### src/rtl/bw_mult_pkg.sv
// Shared state encodings and Baugh-Wooley correction constant for bw_mult_seq.
// Optional MAC mode is selected by defining BW_MULT_MAC_EN.
package bw_mult_pkg;

  typedef enum logic [1:0] {
    S_IDLE = 2'd0,
    S_RUN  = 2'd1,
    S_DONE = 2'd2
  } state_e;

  // Correction constant 2^(a_w-1) + 2^(b_w-1) + 2^(a_w+b_w-1); callers truncate to P_W.
  function automatic logic [63:0] bw_k(input int a_w, input int b_w);
    logic [63:0] k;
    k = (64'd1 << (a_w - 1)) + (64'd1 << (b_w - 1)) + (64'd1 << (a_w + b_w - 1));
    return k;
  endfunction

endpackage

### src/rtl/bw_pp_row.sv
// One Baugh-Wooley partial-product row: a AND b_bit, with the signed-mode
// inversions applied to the MSB term (ordinary rows) or the other terms (last row).
module bw_pp_row #(
  parameter int A_W = 8
) (
  input  logic [A_W-1:0] a,
  input  logic           b_bit,
  input  logic           tc,
  input  logic           last_row,
  output logic [A_W-1:0] row
);

  for (genvar gi = 0; gi < A_W; gi++) begin : g_bit
    if (gi == A_W - 1) begin : g_msb
      assign row[gi] = (a[gi] & b_bit) ^ (tc & ~last_row);
    end else begin : g_lsb
      assign row[gi] = (a[gi] & b_bit) ^ (tc & last_row);
    end
  end

endmodule

### src/rtl/bw_mult_seq.sv
// Sequential Baugh-Wooley multiplier, one partial-product row per clock, valid/ready on both sides.
// Define BW_MULT_MAC_EN to add the acc input (p accumulates previous p + a*b).
module bw_mult_seq
  import bw_mult_pkg::*;
#(
  parameter int A_W = 8,
  parameter int B_W = 8,
  localparam int P_W = A_W + B_W
) (
  input  logic           clk,
  input  logic           rst_n,
  input  logic           in_valid,
  output logic           in_ready,
  input  logic [A_W-1:0] a,
  input  logic [B_W-1:0] b,
  input  logic           tc,
`ifdef BW_MULT_MAC_EN
  input  logic           acc,
`endif
  output logic           out_valid,
  input  logic           out_ready,
  output logic [P_W-1:0] p,
  output logic           busy
);

  localparam int CNT_W = (B_W > 1) ? $clog2(B_W) : 1;
  localparam logic [P_W-1:0] K = P_W'(bw_k(A_W, B_W));

  state_e           state_q, state_d;
  logic [CNT_W-1:0] cnt_q, cnt_d;
  logic [P_W-1:0]   acc_q, acc_d;
  logic [P_W-1:0]   p_q, p_d;
  logic [A_W-1:0]   a_q, a_d;
  logic [B_W-1:0]   b_q, b_d;
  logic             tc_q, tc_d;

  logic [A_W-1:0]   row;
  logic [P_W-1:0]   row_shift;
  logic [P_W-1:0]   acc_sum;
  logic [P_W-1:0]   load_base;
  logic [P_W-1:0]   load_val;
  logic             last_row;

  assign last_row = (cnt_q == CNT_W'(B_W - 1));

  // b_q shifts right each RUN cycle, so the current multiplier bit is always b_q[0].
  bw_pp_row #(.A_W(A_W)) u_row (
    .a        (a_q),
    .b_bit    (b_q[0]),
    .tc       (tc_q),
    .last_row (last_row),
    .row      (row)
  );

  assign row_shift = {{B_W{1'b0}}, row} << cnt_q;
  assign acc_sum   = acc_q + row_shift;

`ifdef BW_MULT_MAC_EN
  assign load_base = acc ? p_q : '0;
`else
  assign load_base = '0;
`endif
  assign load_val  = load_base + (tc ? K : '0);

  always_comb begin
    state_d   = state_q;
    cnt_d     = cnt_q;
    acc_d     = acc_q;
    p_d       = p_q;
    a_d       = a_q;
    b_d       = b_q;
    tc_d      = tc_q;
    in_ready  = 1'b0;
    out_valid = 1'b0;
    busy      = 1'b0;
    case (state_q)
      S_IDLE: begin
        in_ready = 1'b1;
        if (in_valid) begin
          a_d     = a;
          b_d     = b;
          tc_d    = tc;
          cnt_d   = '0;
          acc_d   = load_val;
          state_d = S_RUN;
        end
      end
      S_RUN: begin
        busy  = 1'b1;
        acc_d = acc_sum;
        b_d   = b_q >> 1;
        cnt_d = cnt_q + CNT_W'(1);
        if (last_row) begin
          cnt_d   = '0;
          p_d     = acc_sum;
          state_d = S_DONE;
        end
      end
      S_DONE: begin
        out_valid = 1'b1;
        if (out_ready) state_d = S_IDLE;
      end
      default: state_d = S_IDLE;
    endcase
  end

  always_ff @(posedge clk or negedge rst_n) begin
    if (!rst_n) begin
      state_q <= S_IDLE;
      cnt_q   <= '0;
      acc_q   <= '0;
      p_q     <= '0;
      a_q     <= '0;
      b_q     <= '0;
      tc_q    <= 1'b0;
    end else begin
      state_q <= state_d;
      cnt_q   <= cnt_d;
      acc_q   <= acc_d;
      p_q     <= p_d;
      a_q     <= a_d;
      b_q     <= b_d;
      tc_q    <= tc_d;
    end
  end

  assign p = p_q;

endmodule
### config.mk
export PLATFORM = asap7
export DESIGN_NAME = bw_mult_seq
export DESIGN_NICKNAME = d
export VERILOG_FILES = /design/src/rtl/bw_mult_pkg.sv /design/src/rtl/bw_pp_row.sv /design/src/rtl/bw_mult_seq.sv
export SDC_FILE = /design/constraint.sdc
export NUM_CORES = 1
export LEC_CHECK = 0
export ABC_AREA = 1
export BUFFER_PORTS_ARGS = -buffer_cell BUFx4_ASAP7_75t_R
export CAP_MARGIN = 20
export CORE_MARGIN = 1
export CORE_UTILIZATION = 40
export CORNER = BC
export DETAILED_ROUTE_END_ITERATION = 8
export PLACE_DENSITY = 0.6
export SLEW_MARGIN = 40
export SYNTH_ARGS = -nofsm -noshare
export SYNTH_HDL_FRONTEND = slang
export SYNTH_HIERARCHICAL = 1
export SYNTH_MINIMUM_KEEP_SIZE = 0
export SYNTH_SLANG_ARGS = --single-unit
### constraint.sdc
# times in ps, capacitances in fF
create_clock -name clk -period 800 [get_ports clk]
set_clock_uncertainty 10 [all_clocks]
set_input_delay 160 -clock clk [delete_from_list [all_inputs] [get_ports clk]]
set_output_delay 160 -clock clk [all_outputs]
set_load 2 [all_outputs]
==> summary.txt, run 1 <==
Die
  • Count of standard-cell rows: 48
  • X dimension of the die: 15.29 um
  • # IOs: 40
  • Core region area: 171.5 um^2
  • Total Die Area: 233.9 um^2
  • Initial core utilization: 41.23%
  • Die Span Y: 15.29 um

Timing
  • Ratio of final minimum period to clock period: 63.25%
  • Number of pins with negative max-slew slack in the final report: 0
  • RSZ-0062 raised after global routing: no
  • Number of endpoints with negative hold slack in the final report: 0
  • Final worst setup slack: 294.0 ps
  • Hold Worst Slack: 28.65 ps
  • Max Clock Freq: 1976 MHz
  • Worst Tran Pin Value: 174.6 ps
  • Setup Total Neg Slack: 0 ps
  • Minimum clock period: 506.0 ps
  • Final Setup Violations: 0
  • Max transition margin: 45.44%

Power
  • Static leakage: 40.72 nW
  • Combinational group share of total power: 73.6%
  • Fraction of power spent switching nets: 53.41%
  • Power density over the cells: 13,330 mW/mm^2
  • Worst ir drop on vdd: 2.618 mV
  • Clock network fraction of design power: 5.3%
  • Net switching power figure: 561.3 uW
  • Fraction of power consumed by sequential logic: 21.1%
  • Total Power Consumption: 1.051 mW
  • Internal power: 489.6 uW

Final layout
  • Count of inserted antenna diode cells: 0
  • Final Cell Area: 78.85 um^2
  • Signed area change from the synthesized netlist to the final layout: 11.53%
  • Final net count: 666
  • Final core occ: 45.99%
  • Share of layout cells above drive strength 1: 17.34%
  • Final Non-Filler Cells: 742

Global route
  • Via count of the first global-routing pass: 4,642
  • Tot GR Track Use: 7.686%
  • Overflow left after global routing: 0
  • Maximum number of pins on one net before global-route repair: 55
  • First-pass GRT wire length: 2271 um

Synth
  • Share of the synthesized area in the top cell type: 28.95%
  • Mean cell area of the mapped netlist: 0.1254 um^2
  • Warning count from the yosys run: 33
  • Cell type contributing the most total cell area after synthesis: DFFASRHQNx1_ASAP7_75t_R
  • Top post-synthesis cells by area: DFFASRHQNx1_ASAP7_75t_R, AOI21x1_ASAP7_75t_R, NAND2x1_ASAP7_75t_R
  • Top flip-flop cell by instance count after synthesis: DFFASRHQNx1_ASAP7_75t_R
  • Yosys reg bits: 54
  • Share of async-settable or async-resettable flops after synthesis: 100.0%
  • Part of the Yosys area used for sequential elements: 28.95%
  • Cells after synthesis: 564
  • Netlist cell types: 36
  • Synthesized area: 70.70 um^2
  • Top cells by instance count after synthesis: INVx1_ASAP7_75t_R, NAND2x1_ASAP7_75t_R, NOR2x1_ASAP7_75t_R, AOI21x1_ASAP7_75t_R
  • Most repeated cell in the gate-level netlist after synthesis: INVx1_ASAP7_75t_R

Setup path
  • Arrival time at the worst endpoint: 530 ps
  • Dominant cell type by count on the critical path: NAND2x1_ASAP7_75t_R
  • Top Family by Delay on Critical Path: simple AND/OR/NAND/NOR gates
  • Worst r2r path cells: 20
  • Reg2Reg Capture Point: acc_q[8]
  • R2r startpoint: cnt_q[2]
  • Critical path class: reg -> reg
  • Sequence of cells on the critical path: BUFx6f, BUFx6f, INVx2, NAND2x1, INVx2, NAND2x2, XOR2x1, INVx1, NAND2x1, AOI21x1, NOR2x2, NAND2x1, NOR2x1, NOR2x1, NAND2x2, OAI21x1, NAND2x1, AND3x1, OAI21x1, AOI21x1
  • Setup slack of the most critical reg-to-reg path: 294 ps
  • Largest stage delay on the critical path: 81 ps
  • Startpoint kind of the worst setup timing path: flop
  • Slowest cell on the critical path: DFFASRHQNx1_ASAP7_75t_R
  • Crit-path max FO: 16
  • Combined buffer and inverter count along the critical path: 5
  • Kind of capture point of the worst setup path: flop
  • Worst endpoint required time: 824 ps

Status
  • Status: complete, no violations

Clocking
  • Clock buffer count from CTS: 5
  • Number of buffers inserted for hold repair after clock tree synthesis: 0
  • Buffer type at the clock tree root: BUFx4_ASAP7_75t_R
  • Number of clock sinks: 54
  • Post-CTS setup buffer count: 0
  • Clock insertion delay at the later pin of the skew report: 48 ps
  • Resized cells post-CTS: 0
  • Maximum level of the CTS H-tree: 2
  • Clock slew at the register clock pins of the worst setup and hold paths: 24 ps
  • CTS tree: built
  • Maximum root-to-sink buffer count: 2

Hold path
  • Worst Min Path Start: p[15]
  • Min-Delay Path Depth: 1
  • Worst-case hold path end point: p[15]
  • Min-delay worst type: reg -> reg

Route
  • Detailed-route wire length per cell: 1.895 um
  • Post-DRT Antenna Nets: 0
  • DRC violation count after routing: 0
  • Detailed-route via count: 4,782
  • Final routed wirelength across all metal layers: 1406 um
  • First-pass detailed-route iteration total: 3
  • Detail-routed via count per cell: 6.445
  • Initial DRC count: 58

Placement
  • Number of placed instances, taps included: 732
  • Final GP Congestion: 0.5522
  • Count of buffers from port buffering: 39
  • Placed standard-cell area: 77.55 um^2
  • Post-detail-place hpwl: 1139 um
  • Pre-CTS setup slack: 298.1 ps

Job
  • MaxCap Viol Count: 0
cell families after synthesis:
| group | count (synthesis) | share of synthesized area [%] |
|---|---|---|
| simple gates | 191 | 26.97 |
| compound gates | 168 | 26.97 |
| buf+inv | 121 | 10.33 |
| flops | 54 | 28.95 |
| xor+xnor | 28 | 6.517 |
| fa+ha+maj | 1 | 0.1856 |
| other cells | 1 | 0.06187 |
registers in the layout, indices dropped and copies added (netlist names):
signal	cells
acc_q	16
state_q	2
a_q	8
cnt_q	3
tc_q	1
p	16
b_q	8
routing by layer:
layer	routed length, um	GRT usage, %
M5	24	1.406
M7	0	0
M3	755	17.08
M4	89	1.693
M2	536	16.86
M6	0	0
worst reg2reg max path: stages, from the launching register on:
cell and delay, ps:
DFFASRHQNx1_ASAP7_75t_R 81, BUFx6f_ASAP7_75t_R 29, BUFx6f_ASAP7_75t_R 20, INVx2_ASAP7_75t_R 29, NAND2x1_ASAP7_75t_R 39, INVx2_ASAP7_75t_R 17, NAND2x2_ASAP7_75t_R 27, XOR2x1_ASAP7_75t_R 32
INVx1_ASAP7_75t_R 16, NAND2x1_ASAP7_75t_R 17, AOI21x1_ASAP7_75t_R 19, NOR2x2_ASAP7_75t_R 15, NAND2x1_ASAP7_75t_R 9, NOR2x1_ASAP7_75t_R 15, NOR2x1_ASAP7_75t_R 17, NAND2x2_ASAP7_75t_R 15
OAI21x1_ASAP7_75t_R 18, NAND2x1_ASAP7_75t_R 23, AND3x1_ASAP7_75t_R 27, OAI21x1_ASAP7_75t_R 10, AOI21x1_ASAP7_75t_R 11
power by group through the flow:
stage	clock network [mW]	registers, mW	logic (mW)
2_1_floorplan	0	0.202	0.715
3_3_place_gp	0	0.237	0.747
3_5_place_dp	0	0.232	0.764
4_1_cts	0.0576	0.229	0.766
5_1_grt	0.0604	0.226	0.807
6_report	0.0562	0.222	0.773
cells in the final DEF, fill, tap and decap left out, types with 8 or more instances in the layout:
master | synthesis | routed
BUFx4_ASAP7_75t_R | 1 | 44
OAI21x1_ASAP7_75t_R | 54 | 54
DFFASRHQNx1_ASAP7_75t_R | 54 | 54
INVx1_ASAP7_75t_R | 87 | 87
NOR2x1_ASAP7_75t_R | 67 | 67
AND3x1_ASAP7_75t_R | 8 | 8
XOR2x1_ASAP7_75t_R | 8 | 8
AOI21x1_ASAP7_75t_R | 63 | 63
NAND3x1_ASAP7_75t_R | 16 | 16
AO21x1_ASAP7_75t_R | 28 | 28
XOR2x2_ASAP7_75t_R | 18 | 18
NAND2x1_ASAP7_75t_R | 76 | 76
NAND2x2_ASAP7_75t_R | 8 | 8
TIEHIx1_ASAP7_75t_R | 1 | 54
worst max path at each step:
stage                     cells after the start      from         to
after global placement                       18  cnt_q[2]   acc_q[8]
final                                        20  cnt_q[2]   acc_q[8]
after CTS                                    20  cnt_q[2]   acc_q[8]
after global routing                         20  cnt_q[2]  acc_q[10]
after floorplan                              19  cnt_q[1]  acc_q[10]
after detailed placement                     20  cnt_q[2]   acc_q[8]
area by class of cell:
class / count / area [um^2]
fillers: 902 / 92.61
well taps: 96 / 2.799
clock buffers: 5 / 0.5103
flip-flops and latches: 54 / 20.47
inverters: 96 / 4.389
repair buffers: 46 / 4.943
tie cells: 54 / 2.362
clock inverters: 3 / 0.4957
multi-input cells: 388 / 42.88
(Power assumes the default switching activity.)
==> run 2: changes to the inputs <==
PLACE_DENSITY = 0.62   (was 0.6)
clock period = 440 ps   (was 800 ps; I/O delays follow)
==> run 2 against run 1 <==
  * Cell count down 0.13%
  * Clock power up 120%
  * Via count down 0.71%
  * Die area unchanged
  * Critical endpoint is now acc_q[10]
  * Global-route usage up 0.091 points
  * Hold slack better by 0.68 ps
  * Worst setup slack worse by 240 ps
  * Largest cell class unchanged
  * Register-to-register slack worse by 240 ps
  * Sequential power up 69%
  * Combinational power up 82%
  * Count of clock-buffer cells in the layout up 2
==> summary.txt, run 2 (same netlist as run 1, synthesis figures left out) <==
Clocking
  • Post-CTS setup buffer count: 0
  • Number of buffers inserted for hold repair after clock tree synthesis: 0
  • Clock buffer count from CTS: 5
  • Clock insertion delay at the later pin of the skew report: 47 ps
  • Maximum level of the CTS H-tree: 2
  • Resized cells post-CTS: 0
  • Clock slew at the register clock pins of the worst setup and hold paths: 24 ps
  • Buffer type at the clock tree root: BUFx4_ASAP7_75t_R
  • Maximum root-to-sink buffer count: 2
  • Number of clock sinks: 54
  • CTS tree: built

Die
  • Count of standard-cell rows: 48
  • Die Span Y: 15.29 um
  • Initial core utilization: 41.23%
  • # IOs: 40
  • Total Die Area: 233.9 um^2
  • Core region area: 171.5 um^2
  • X dimension of the die: 15.29 um

Global route
  • Overflow left after global routing: 0
  • Tot GR Track Use: 7.777%
  • First-pass GRT wire length: 2307 um
  • Maximum number of pins on one net before global-route repair: 55
  • Via count of the first global-routing pass: 4,599

Timing
  • Number of endpoints with negative hold slack in the final report: 0
  • Final worst setup slack: 50.03 ps
  • Ratio of final minimum period to clock period: 88.63%
  • Max Clock Freq: 2564 MHz
  • Worst Tran Pin Value: 128.7 ps
  • Max transition margin: 59.77%
  • RSZ-0062 raised after global routing: no
  • Final Setup Violations: 0
  • Setup Total Neg Slack: 0 ps
  • Number of pins with negative max-slew slack in the final report: 0
  • Minimum clock period: 390.0 ps

Setup path
  • Slowest cell on the critical path: DFFASRHQNx1_ASAP7_75t_R
  • Dominant cell type by count on the critical path: NAND2x1_ASAP7_75t_R
  • Kind of capture point of the worst setup path: flop
  • Startpoint kind of the worst setup timing path: flop
  • Sequence of cells on the critical path: NOR2x1, NAND2x1, INVx2, NAND2x2, XOR2x1, NAND2x1, INVx1, OAI21x1, AOI21x1, OAI21x1, NAND2x1, NOR2x1, NAND2x1, INVx1, NAND3x1, NAND2x1, XOR2x2, OAI21x1
  • Arrival time at the worst endpoint: 414 ps
  • Worst r2r path cells: 18
  • Critical path class: reg -> reg
  • Worst endpoint required time: 464 ps
  • Largest stage delay on the critical path: 47 ps
  • Crit-path max FO: 7

Route
  • Final routed wirelength across all metal layers: 1396 um
  • Detailed-route via count: 4,748
  • Initial DRC count: 92
  • First-pass detailed-route iteration total: 3
  • Post-DRT Antenna Nets: 0
  • DRC violation count after routing: 0
  • Detail-routed via count per cell: 6.408
  • Detailed-route wire length per cell: 1.884 um

Final layout
  • Final net count: 665
  • Count of inserted antenna diode cells: 0
  • Number of fill cells: 937
  • Share of layout cells above drive strength 1: 17.21%
  • Multi-input gate area: 42.88 um^2
  • Signed area change from the synthesized netlist to the final layout: 11.32%
  • Commonest cells after routing, fill and taps aside: INVx1_ASAP7_75t_R, NAND2x1_ASAP7_75t_R, NOR2x1_ASAP7_75t_R, AOI21x1_ASAP7_75t_R
  • Most common cell after layout, fill and taps aside: INVx1_ASAP7_75t_R
  • Area taken by flip-flops and latches: 20.47 um^2

Status
  • Status: complete, no violations

Placement
  • Final GP Congestion: 0.5658
  • Pre-CTS setup slack: 54.83 ps
  • Count of buffers from port buffering: 39
  • Post-detail-place hpwl: 1118 um

Job
  • MaxCap Viol Count: 0

Power
  • Static leakage: 40.53 nW
  • Worst ir drop on vdd: 4.822 mV
  • Power density over the cells: 24,240 mW/mm^2

Hold path
  • Min-delay worst type: reg -> reg
  • Min-Delay Path Depth: 1
## run 2: changes by cell type in the layout (fill, tap and decap cells not counted), sizes merged
cell,delta
BUF,+1
INV,-2
## run 2: report_power, final
part           internal, mW  switching, mW
clock network        0.0605         0.0651
logic                 0.535          0.873
registers             0.303         0.0715
total                 0.898           1.01
## run 2: layout make-up
cell class	count	share of cell area, %
multi-input cells	388	54.48
flip-flops and latches	54	26.01
repair buffers	45	5.724
inverters	96	5.576
well taps	96	3.557
tie cells	54	3.001
clock buffers	7	1.241
clock inverters	1	0.4076
## run 2: critical path, delay by kind of cell, from the launching register on
| kind | cells | cell delay [ps] |
|---|---|---|
| AOI/OAI and AO/OA | 4 | 52 |
| and+or+nand+nor | 9 | 164 |
| xor gates and xnor gates | 2 | 52 |
| DFF | 1 | 47 |
| buffers and inverters | 3 | 47 |
## run 2: final timing paths
kind                             end  slack [ps]      from
setup / recovery           acc_q[10]          50  cnt_q[1]
min in group asynchronous  acc_q[13]          45     rst_n
hold reg to reg                 p[8]          29      p[8]
max in group asynchronous   acc_q[1]         346     rst_n
setup reg to reg           acc_q[10]          50  cnt_q[1]
hold / removal                  p[8]          29      p[8]
## run 2: metrics by stage
step	instance area [um^2]	hold WS, ps	std cells	util (%)	total power [mW]
after floorplan	73.02	26.89	617	-	1.667
after global routing	78.70	31.01	741	45.90	1.990
after detailed placement	77.41	28.96	733	45.14	1.792
after CTS	78.70	29.59	741	45.90	1.918
after global placement	77.41	28.09	733	45.14	1.782
final	78.70	29.33	741	45.90	1.908
## run 2: per-layer routing
layer	wire (um)	GRT usage, %	vias to the layer above
M1	-	-	1890
M2	554	17.51	2658
M3	719	16.45	174
M4	100	2.275	26
M5	22	1.459	0
M6	0	0	0
M7	0	0	-
==> run 3: changes to the inputs <==
clock period = 350 ps   (was 440 ps; I/O delays follow)
==> run 3 against run 2 <==
  * The flow now finishes with violations (negative setup slack)
  * Hold slack got worse by 4.8 ps
  * Largest cell class unchanged
  * Sequential power rose by 26%
  * Fmax grew 9.4%
  * Global-route usage is 0.087 points lower
  * Utilization is 4.3 points higher
  * Die area is the same
  * Clock power increased by 6%
==> summary.txt, run 3 (same netlist as run 1, synthesis figures left out) <==
Status
  • Status: complete, but fails checks
  • Violations in the final reports: negative setup slack

Timing
  • Number of endpoints with negative hold slack in the final report: 0
  • Ratio of final minimum period to clock period: 101.8%
  • Worst Tran Pin Value: 125.9 ps
  • Final worst setup slack: -6.307 ps
  • Number of pins with negative max-slew slack in the final report: 0
  • Max Clock Freq: 2807 MHz
  • Hold Worst Slack: 24.51 ps
  • Minimum clock period: 356.3 ps
  • RSZ-0062 raised after global routing: yes
  • Max transition margin: 60.67%
  • Setup Total Neg Slack: -44.83 ps
  • Final Setup Violations: 11

Hold path
  • Min-delay worst type: in -> async

Global route
  • Tot GR Track Use: 7.690%
  • Maximum number of pins on one net before global-route repair: 55
  • Overflow left after global routing: 0
  • First-pass GRT wire length: 2294 um
  • Via count of the first global-routing pass: 4,790

Final layout
  • Most common cell after layout, fill and taps aside: INVx1_ASAP7_75t_R
  • Count of inserted antenna diode cells: 0
  • Final net count: 733
  • Signed area change from the synthesized netlist to the final layout: 21.80%
  • Commonest cells after routing, fill and taps aside: INVx1_ASAP7_75t_R, BUFx3_ASAP7_75t_R, AOI21x1_ASAP7_75t_R, NOR2x1_ASAP7_75t_R, NAND2x1_ASAP7_75t_R
  • Share of layout cells above drive strength 1: 29.73%
  • Final core occ: 50.22%

Route
  • Detail-routed via count per cell: 6.177
  • DRC violation count after routing: 0
  • Detailed-route wire length per cell: 1.753 um
  • Initial DRC count: 49
  • First-pass detailed-route iteration total: 3
  • Detailed-route via count: 4,997
  • Final routed wirelength across all metal layers: 1418 um
  • Post-DRT Antenna Nets: 0

Placement
  • Count of buffers from port buffering: 39
  • Final GP Congestion: 0.5532
  • Post-detail-place hpwl: 1113 um

Setup path
  • Combined buffer and inverter count along the critical path: 5
  • Top Family by Delay on Critical Path: simple AND/OR/NAND/NOR gates
  • Setup slack of the most critical reg-to-reg path: -6 ps
  • Crit-path max FO: 7
  • Startpoint kind of the worst setup timing path: flop
  • Arrival time at the worst endpoint: 380 ps
  • Largest stage delay on the critical path: 53 ps
  • Slowest cell on the critical path: DFFASRHQNx1_ASAP7_75t_R
  • Critical path class: reg -> reg
  • Kind of capture point of the worst setup path: flop
  • Sequence of cells on the critical path: NOR2x2, NAND2x2, INVx3, NAND2x2, XOR2x1, BUFx3, NAND2x2, AOI21x1, OAI21x1, XOR2x2, INVx2, NOR2x2, NAND2x2, BUFx3, INVx1, AOI21x1, NAND3x1, NAND2x1, OAI21x1
  • Worst endpoint required time: 374 ps
  • Dominant cell type by count on the critical path: NAND2x2_ASAP7_75t_R

Power
  • Power density over the cells: 31,310 mW/mm^2
  • Worst ir drop on vdd: 8.588 mV
  • Static leakage: 48.82 nW

Clocking
  • Buffer type at the clock tree root: BUFx4_ASAP7_75t_R
  • Maximum level of the CTS H-tree: 2
  • Number of clock sinks: 54
  • Clock buffer count from CTS: 5
  • Maximum root-to-sink buffer count: 2
  • Clock slew at the register clock pins of the worst setup and hold paths: 25 ps
  • Clock insertion delay at the later pin of the skew report: 48 ps
  • Number of buffers inserted for hold repair after clock tree synthesis: 0
  • CTS tree: built

Die
  • Die Span Y: 15.29 um
  • Total Die Area: 233.9 um^2
  • Count of standard-cell rows: 48
  • X dimension of the die: 15.29 um
  • Initial core utilization: 41.23%
  • Core region area: 171.5 um^2
  • # IOs: 40

Job
  • MaxCap Viol Count: 0
==> run 3: cell types whose count changed in the layout (fill, tap and decap cells not counted), moves of 2 or more <==
cell,change
BUFx12_ASAP7_75t_R,-2
BUFx3_ASAP7_75t_R,+65
BUFx6f_ASAP7_75t_R,+3
INVx1_ASAP7_75t_R,-10
INVx2_ASAP7_75t_R,+6
INVx3_ASAP7_75t_R,+3
INVx5_ASAP7_75t_R,+2
NAND2x1_ASAP7_75t_R,-17
NAND2x2_ASAP7_75t_R,+17
NOR2x1_ASAP7_75t_R,-5
NOR2x2_ASAP7_75t_R,+5
==> run 3: final timing paths <==
check | startpoint | to | cells after the start
setup / recovery | cnt_q[0] | acc_q[14] | 19
hold reg to reg | p[15] | p[15] | 1
max in group asynchronous | rst_n | acc_q[4] | 1
hold / removal | rst_n | p[9] | 1
min in group clk | a[1] | a_q[1] | 2
setup reg to reg | cnt_q[0] | acc_q[14] | 19
==> run 3: where the power goes <==
part	total, mW	internal [mW]	leakage, nW	switching (mW)
Clock	0.133	0.0435	0.659	0.0893
Sequential	0.472	0.381	6.11	0.0904
Combinational	2.09	0.888	42.1	1.20
Total	2.70	1.31	48.8	1.38
==> run 3: area by class of cell <==
type                            count  area (um^2)
Multi-Input combinational cell    388        44.18
Fill cell                         905        85.35
Tap cell                           96        2.799
Clock buffer                        5       0.5103
Clock inverter                      3       0.5540
Timing Repair Buffer              113        10.63
Tie cell                           54        2.362
Sequential cell                    54        20.47
Inverter                           96        4.607
==> run 3: per-stage QoR <==
| stage | instance area, um^2 | power [mW] | setup WS (ps) | instances |
|---|---|---|---|---|
| final | 86.11 | 2.696 | -6.307 | 809 |
| after global routing | 86.11 | 2.809 | -19.54 | 809 |
| after CTS | 84.07 | 2.622 | -4.985 | 794 |
| after detailed placement | 81.39 | 2.411 | -7.160 | 774 |
| after global placement | 81.39 | 2.395 | -1.522 | 774 |
| after floorplan | 73.26 | 2.111 | -11.65 | 617 |
==> run 3: what timing repair did <==
item                                    CTS  global route
setup buffers                            12            15
gates resized for setup                  13            20
endpoints found under the setup margin   14            22
pin swaps                                36            30
==> run 3: layer usage <==
metal | global-route usage [%] | wire [um] | part of all wire (%) | up-vias
M7 | 0 | 0 | 0 | -
M6 | 0 | 0 | 0 | 0
M5 | 1.388 | 26 | 1.8 | 0
M4 | 1.984 | 87 | 6.1 | 24
M3 | 16.70 | 746 | 53 | 156
M2 | 17.09 | 558 | 39 | 2787
M1 | - | - | - | 2030
